$ cat src/rtl/instruction_fetch.sv
// Front-end fetch stage: boot-loads a program into instruction memory, then
// walks the PC and hands registered instruction/PC pairs to decode over valid/ready.
module instruction_fetch #(
    parameter logic [63:0] RESET_PC  = 64'd0,
    parameter logic [63:0] PC_STEP   = 64'd2,
    parameter int          MEM_WORDS = 256
) (
    input  logic        clk,
    input  logic        reset,
    input  logic        load_valid,
    input  logic [31:0] load_data,
    input  logic        load_last,
    output logic        load_ready,
    output logic        load_overflow,
    output logic [63:0] imem_address,
    output logic [31:0] imem_write_data,
    output logic        imem_write_en,
    output logic        imem_read_en,
    input  logic [31:0] imem_read_data,
    input  logic        redirect_valid,
    input  logic [63:0] redirect_pc,
    output logic        instr_valid,
    input  logic        instr_ready,
    output logic [31:0] instr,
    output logic [63:0] instr_pc
);

    typedef enum logic {
        LOAD = 1'b0,
        RUN  = 1'b1
    } state_t;

    // First byte address that no longer maps to a distinct memory word.
    localparam logic [63:0] LOAD_LIMIT = 64'(MEM_WORDS) * PC_STEP;

    state_t      state_reg;
    logic [63:0] load_ptr_reg;
    logic [63:0] pc_reg;
    logic [63:0] instr_pc_reg;
    logic [31:0] instr_reg;
    logic        instr_valid_reg;
    logic        load_overflow_reg;
    logic        fetch_slot;

    // A fetch slot opens whenever the output register is empty or being drained.
    assign fetch_slot = !instr_valid_reg || instr_ready;

    assign load_ready      = !reset && (state_reg == LOAD);
    assign imem_address    = (state_reg == LOAD) ? load_ptr_reg : pc_reg;
    assign imem_write_data = reset ? 32'd0 : load_data;
    assign imem_write_en   = !reset && (state_reg == LOAD) && load_valid;
    assign imem_read_en    = !reset && (state_reg == RUN) && fetch_slot;

    assign instr_valid   = instr_valid_reg;
    assign instr         = instr_reg;
    assign instr_pc      = instr_pc_reg;
    assign load_overflow = load_overflow_reg;

    always_ff @(posedge clk) begin
        if (reset) begin
            state_reg         <= LOAD;
            load_ptr_reg      <= 64'd0;
            pc_reg            <= RESET_PC;
            instr_valid_reg   <= 1'b0;
            instr_reg         <= 32'd0;
            instr_pc_reg      <= 64'd0;
            load_overflow_reg <= 1'b0;
        end else begin
            case (state_reg)
                LOAD: begin
                    if (load_valid) begin
                        load_ptr_reg <= load_ptr_reg + PC_STEP;
                        // The write still goes out and aliases; only flag it.
                        if (load_ptr_reg >= LOAD_LIMIT) begin
                            load_overflow_reg <= 1'b1;
                        end
                        if (load_last) begin
                            state_reg <= RUN;
                            pc_reg    <= RESET_PC;
                        end
                    end
                end
                RUN: begin
                    if (redirect_valid) begin
                        pc_reg          <= redirect_pc;
                        instr_valid_reg <= 1'b0;
                    end else if (fetch_slot) begin
                        instr_reg       <= imem_read_data;
                        instr_pc_reg    <= pc_reg;
                        instr_valid_reg <= 1'b1;
                        pc_reg          <= pc_reg + PC_STEP;
                    end
                end
                default: state_reg <= LOAD;
            endcase
        end
    end

endmodule

$ cat config.mk
export PLATFORM = asap7
export DESIGN_NAME = instruction_fetch
export DESIGN_NICKNAME = d
export VERILOG_FILES = /design/src/rtl/instruction_fetch.sv
export SDC_FILE = /design/constraint.sdc
export NUM_CORES = 1
export LEC_CHECK = 0
export BUFFER_PORTS_ARGS = -buffer_cell BUFx2_ASAP7_75t_R
export CAP_MARGIN = 25
export CORE_ASPECT_RATIO = 1.5
export CORE_UTILIZATION = 45
export CORNER = BC
export CTS_CLUSTER_DIAMETER = 8
export DETAILED_ROUTE_END_ITERATION = 12
export GPL_TIMING_DRIVEN = 0
export PLACE_DENSITY = 0.69
export SYNTH_ARGS = -nofsm -noshare
export SYNTH_HDL_FRONTEND = slang
export SYNTH_SLANG_ARGS = --single-unit
$ cat constraint.sdc
# times in ps, capacitances in fF
create_clock -name clk -period 510 [get_ports clk]
set_input_delay 102 -clock clk [delete_from_list [all_inputs] [get_ports clk]]
set_output_delay 102 -clock clk [all_outputs]
set_load 0.5 [all_outputs]
# Word level (Yosys, flattened, before mapping)
# Index checks and enable logic that the tools add are counted.
[totals] ff_bits=227 inputBits=134 output_inout_bits=197 elab_cells=40
[classes] add_sub_neg=2 magnitude_cmp=1 n_eq_ne=3 muxes=12 n_bitwise=2 n_reduce_logical=13
[op_table] operator="$mux 64" count=5
[op_table] operator="$add 64x2->64 const B" count=2
[op_table] operator="$pmux 64 s2" count=1
[op_table] operator="$ge 64x10->1 const B" count=1
[op_table] operator="$mux 32" count=1
[op_table] operator="$reduce_and 3->1" count=3
[op_table] operator="$mux 1" count=5
[op_table] operator="$logic_and 1x1->1" count=4
[op_table] operator="$ne 2x2->1 const B" count=2
[op_table] operator="$reduce_and 2->1" count=2
[op_table] operator="$ne 3x2->1 const B" count=1
[op_table] operator="$logic_not 1->1" count=2
[op_table] operator="$not 1->1" count=2
[op_table] operator="$reduce_bool 2->1" count=1
[op_table] operator="$logic_or 1x1->1" count=1

# Depth between registers and ports, before layout
[logic_depth] word_depth=5 depth_mapped=9 ltp_nobuf=6

# Least setup slack after synthesis
# Ideal clock, no wire load.
[synth_path] path_kind="in2reg" from="input port load_valid" to="register load_ptr_reg[42]" setup_time_ps=15.0 arrival_time_ps=276.8 required_time_ps=495.0 setup_slack_ps=218.2 path_stages=7 n_path_buf=1 path_cell_list="NAND2x1 -> OR4x1 -> OR4x1 -> BUFx2 -> OR4x1 -> XOR2x2 -> AND2x2"
[synth_between] elab_chain_cells=1
[synth_rtl] element="from (decl)" line="10" source="input logic load_valid,"
[synth_rtl] element="$reduce_and 2->1 (no line)"
[synth_rtl] element="to (signal assigned)" line="72" source="load_ptr_reg <= load_ptr_reg + PC_STEP;"
[synth_rtl] element="to (decl)" line="37" source="logic [63:0] load_ptr_reg;"
# No other way between the ends.
# A chain may end at the register's enable or synchronous reset.

# Final worst setup path
[layout_path] from="register state_reg" to="output port imem_address[34]"
[layout_between] elab_chain_cells=1
[layout_rtl] element="from (decl)" line="36" source="state_t state_reg;"
[layout_rtl] element="from (signal assigned)" line="61" source="state_reg <= LOAD;"
[layout_rtl] element="from (signal assigned)" line="78" source="state_reg <= RUN;"
[layout_rtl] element="from (signal assigned)" line="94" source="default: state_reg <= LOAD;"
[layout_rtl] element="$mux 64" line="49" source="assign imem_address = (state_reg == LOAD) ? load_ptr_reg : pc_reg;"
[layout_rtl] element="to (decl)" line="15" source="output logic [63:0] imem_address,"
# No other way between the ends.

==> metrics <==
outcome finished clean; Worst slew margin between 70 and 80%; Max Fclk about 2.9 GHz; top cell type's share of synthesized area 34.3%; register area share after synthesis roughly a third; DR pass1 iterations 5; largest net degree at the start of global routing 25; simple-gate share of the synthesized area just under 30%; GRT Total Usage 13.9%; Post-DP Area ~220 µm²; Routed WL about 6200 µm; Initial DRC Count 486; cell row count 93; Core ar. approximately 420 µm²; Power Dens Cells 7040 nW/µm²; HP Class reg -> reg; DRT antenna net count 0; Mapped Nets ~1700; skew final between 6 and 7 ps; GRT Residual Overflow 0; post-synthesis instance total between 1500 and 2000; first-pass GRT wire length between 8000 and 9000 µm; top post-synthesis cells by count DFFHQNx1, INVx1, NAND2x1; RSZ-0062 raised after global routing false; clock-pin slew on the worst setup and hold paths around 17 ps; TritonCTS Buffers 15; post-synthesis adder-cell area fraction 0%; Worst Setup End Kind output pin; CTS Sinks 226; CTS Buffer Depth 3; die height approximately 27 µm; Port Buffers 329; Critical Path Start Type flip-flop; Max H-tree Level 1; IO Pins 331; crit path DAT between 200 and 250 ps; Setup violations, final 0; Die Wd 18.9 µm; # hold bufs at CTS 0; Final period util about 67%; largest cells by area after synthesis DFFHQNx1, OA211x2, NAND2x1; VDD IR max about 3 mV; clock network power share between 30% and 40%; Internal Pwr Total approximately 0.0012 W; Cell Area, Synth around 190 µm²; YS warnings 1; asr flop ratio synth 0%; CP Class reg -> out; post-cts gate resize count 0; Main synth FF type DFFHQNx1; sw frac 26.0%; Avg Cell Area, Syn roughly 0.12 µm²; # DRC 0; vias per cell 8.05; Comb pwr share about 17%; Tmin final 340 ps; CTS tree done; clk root buf BUFx8; CP Max Fanout 10; Max Cap Viol 0; leading area contributor after synthesis DFFHQNx1; Starting Density 45.5%; Area Growth Syn to Fin 18.9%; count leader, synth DFFHQNx1; Cell variety after synth 32; worst-margin pin slew around 65 ps; clock latency on the worst-skew pair around 64 ps; Slew Limit Fails 0; LEAKAGE approximately 150 nW; Yosys reg bits between 200 and 250; routed length per instance 2.91 µm; Finished Cell Area 228 µm²; global placement routability congestion just over 0.6; fraction of layout cells with a size suffix above 1 46.6%; nets about 2100; vias in the first global route 15116; post-synthesis compound-gate area fraction a little under a quarter; post-CTS setup buffers 0; vias ~17000; ANT cells 0; Fin. Hold Viols 0; Die Area around 520 µm²; Sequential Power Share between 40 and 50%; Worst EP required about 400 ps; xor-xnor portion of the synthesized cell area 4.26%; switching pwr 0.000418 W; largest family of logic cells by synthesized area simple AND/OR/NAND/NOR gates; dpl hpwl 4920 µm; setup TNS 0 ps
cells by family (layout without fill, tap and decap cells):
family | Yosys count | count (layout)
buffers and inverters | 302 | 656
flip-flops | 226 | 226
XOR/XNOR | 51 | 51
AO/OA/AOI/OAI | 393 | 393
AND/OR/NAND/NOR | 611 | 611
layer usage:
metal	wire length (µm)	vias up	global-route usage, %
M2	2070	9179	29.7
M7	0	-	0
M3	3080	1462	30.9
M5	208	0	2.66
M4	827	202	4.07
M6	0	0	0
M1	-	6239	-
worst paths after layout:
kind              startpoint          endpoint  slack [ps]  cells after the start
max                state_reg  imem_address[34]         170                      6
min            load_overflow     load_overflow          38                      1
max reg2reg  load_ptr_reg[9]  load_ptr_reg[63]         210                      8
min reg2reg    load_overflow     load_overflow          38                      1
layout by cell type (no fill, tap or decap), types with 44 or more instances in the layout:
cell	Yosys	final
BUFx2	132	462
OR2x2	54	54
OA21x2	88	88
INVx1	166	166
OAI21x1	44	44
OR4x1	102	102
AND2x2	108	108
OA211x2	109	109
AO21x1	76	76
OR3x1	84	84
DFFHQNx1	226	226
NAND2x1	141	141
critical path, stage by stage (launching register included):
cell	delay, ps
DFFHQNx1	35
BUFx2	22
BUFx2	29
BUFx2	33
NAND2x1	19
OA21x2	19
BUFx2	13
cell type report:
type | instances | area [µm²]
sequential | 226 | 65.9
fill | 2440 | 193
clock inverter | 4 | 0.685
buffer | 136 | 10.1
inverter | 166 | 7.26
clock buffer | 21 | 6.11
tap | 186 | 5.42
multi-input combinational | 1055 | 109
timing repair buffer | 329 | 24.0
power by group through the flow:
stage / logic [W] / registers (W) / clock network (W)
floorplan: 0.000176 / 0.000739 / 0
global placement: 0.000269 / 0.000742 / 0
detailed placement: 0.000271 / 0.000742 / 0
CTS: 0.000272 / 0.000721 / 0.000616
global route: 0.000283 / 0.000720 / 0.000634
finish: 0.000273 / 0.000720 / 0.000614
through the flow:
step	setup WS, ps	hold WS, ps	std cells	total power [W]	util (%)
after global placement	178	36.5	2098	0.00101	52.5
after CTS	171	37.8	2123	0.00161	54.1
after floorplan	218	35.3	1583	0.000916	-
final	170	38.4	2123	0.00161	54.1
after detailed placement	177	37.0	2098	0.00101	52.5
after global routing	161	39.8	2123	0.00164	54.1
Note: power is estimated with default switching activity, not from simulation.
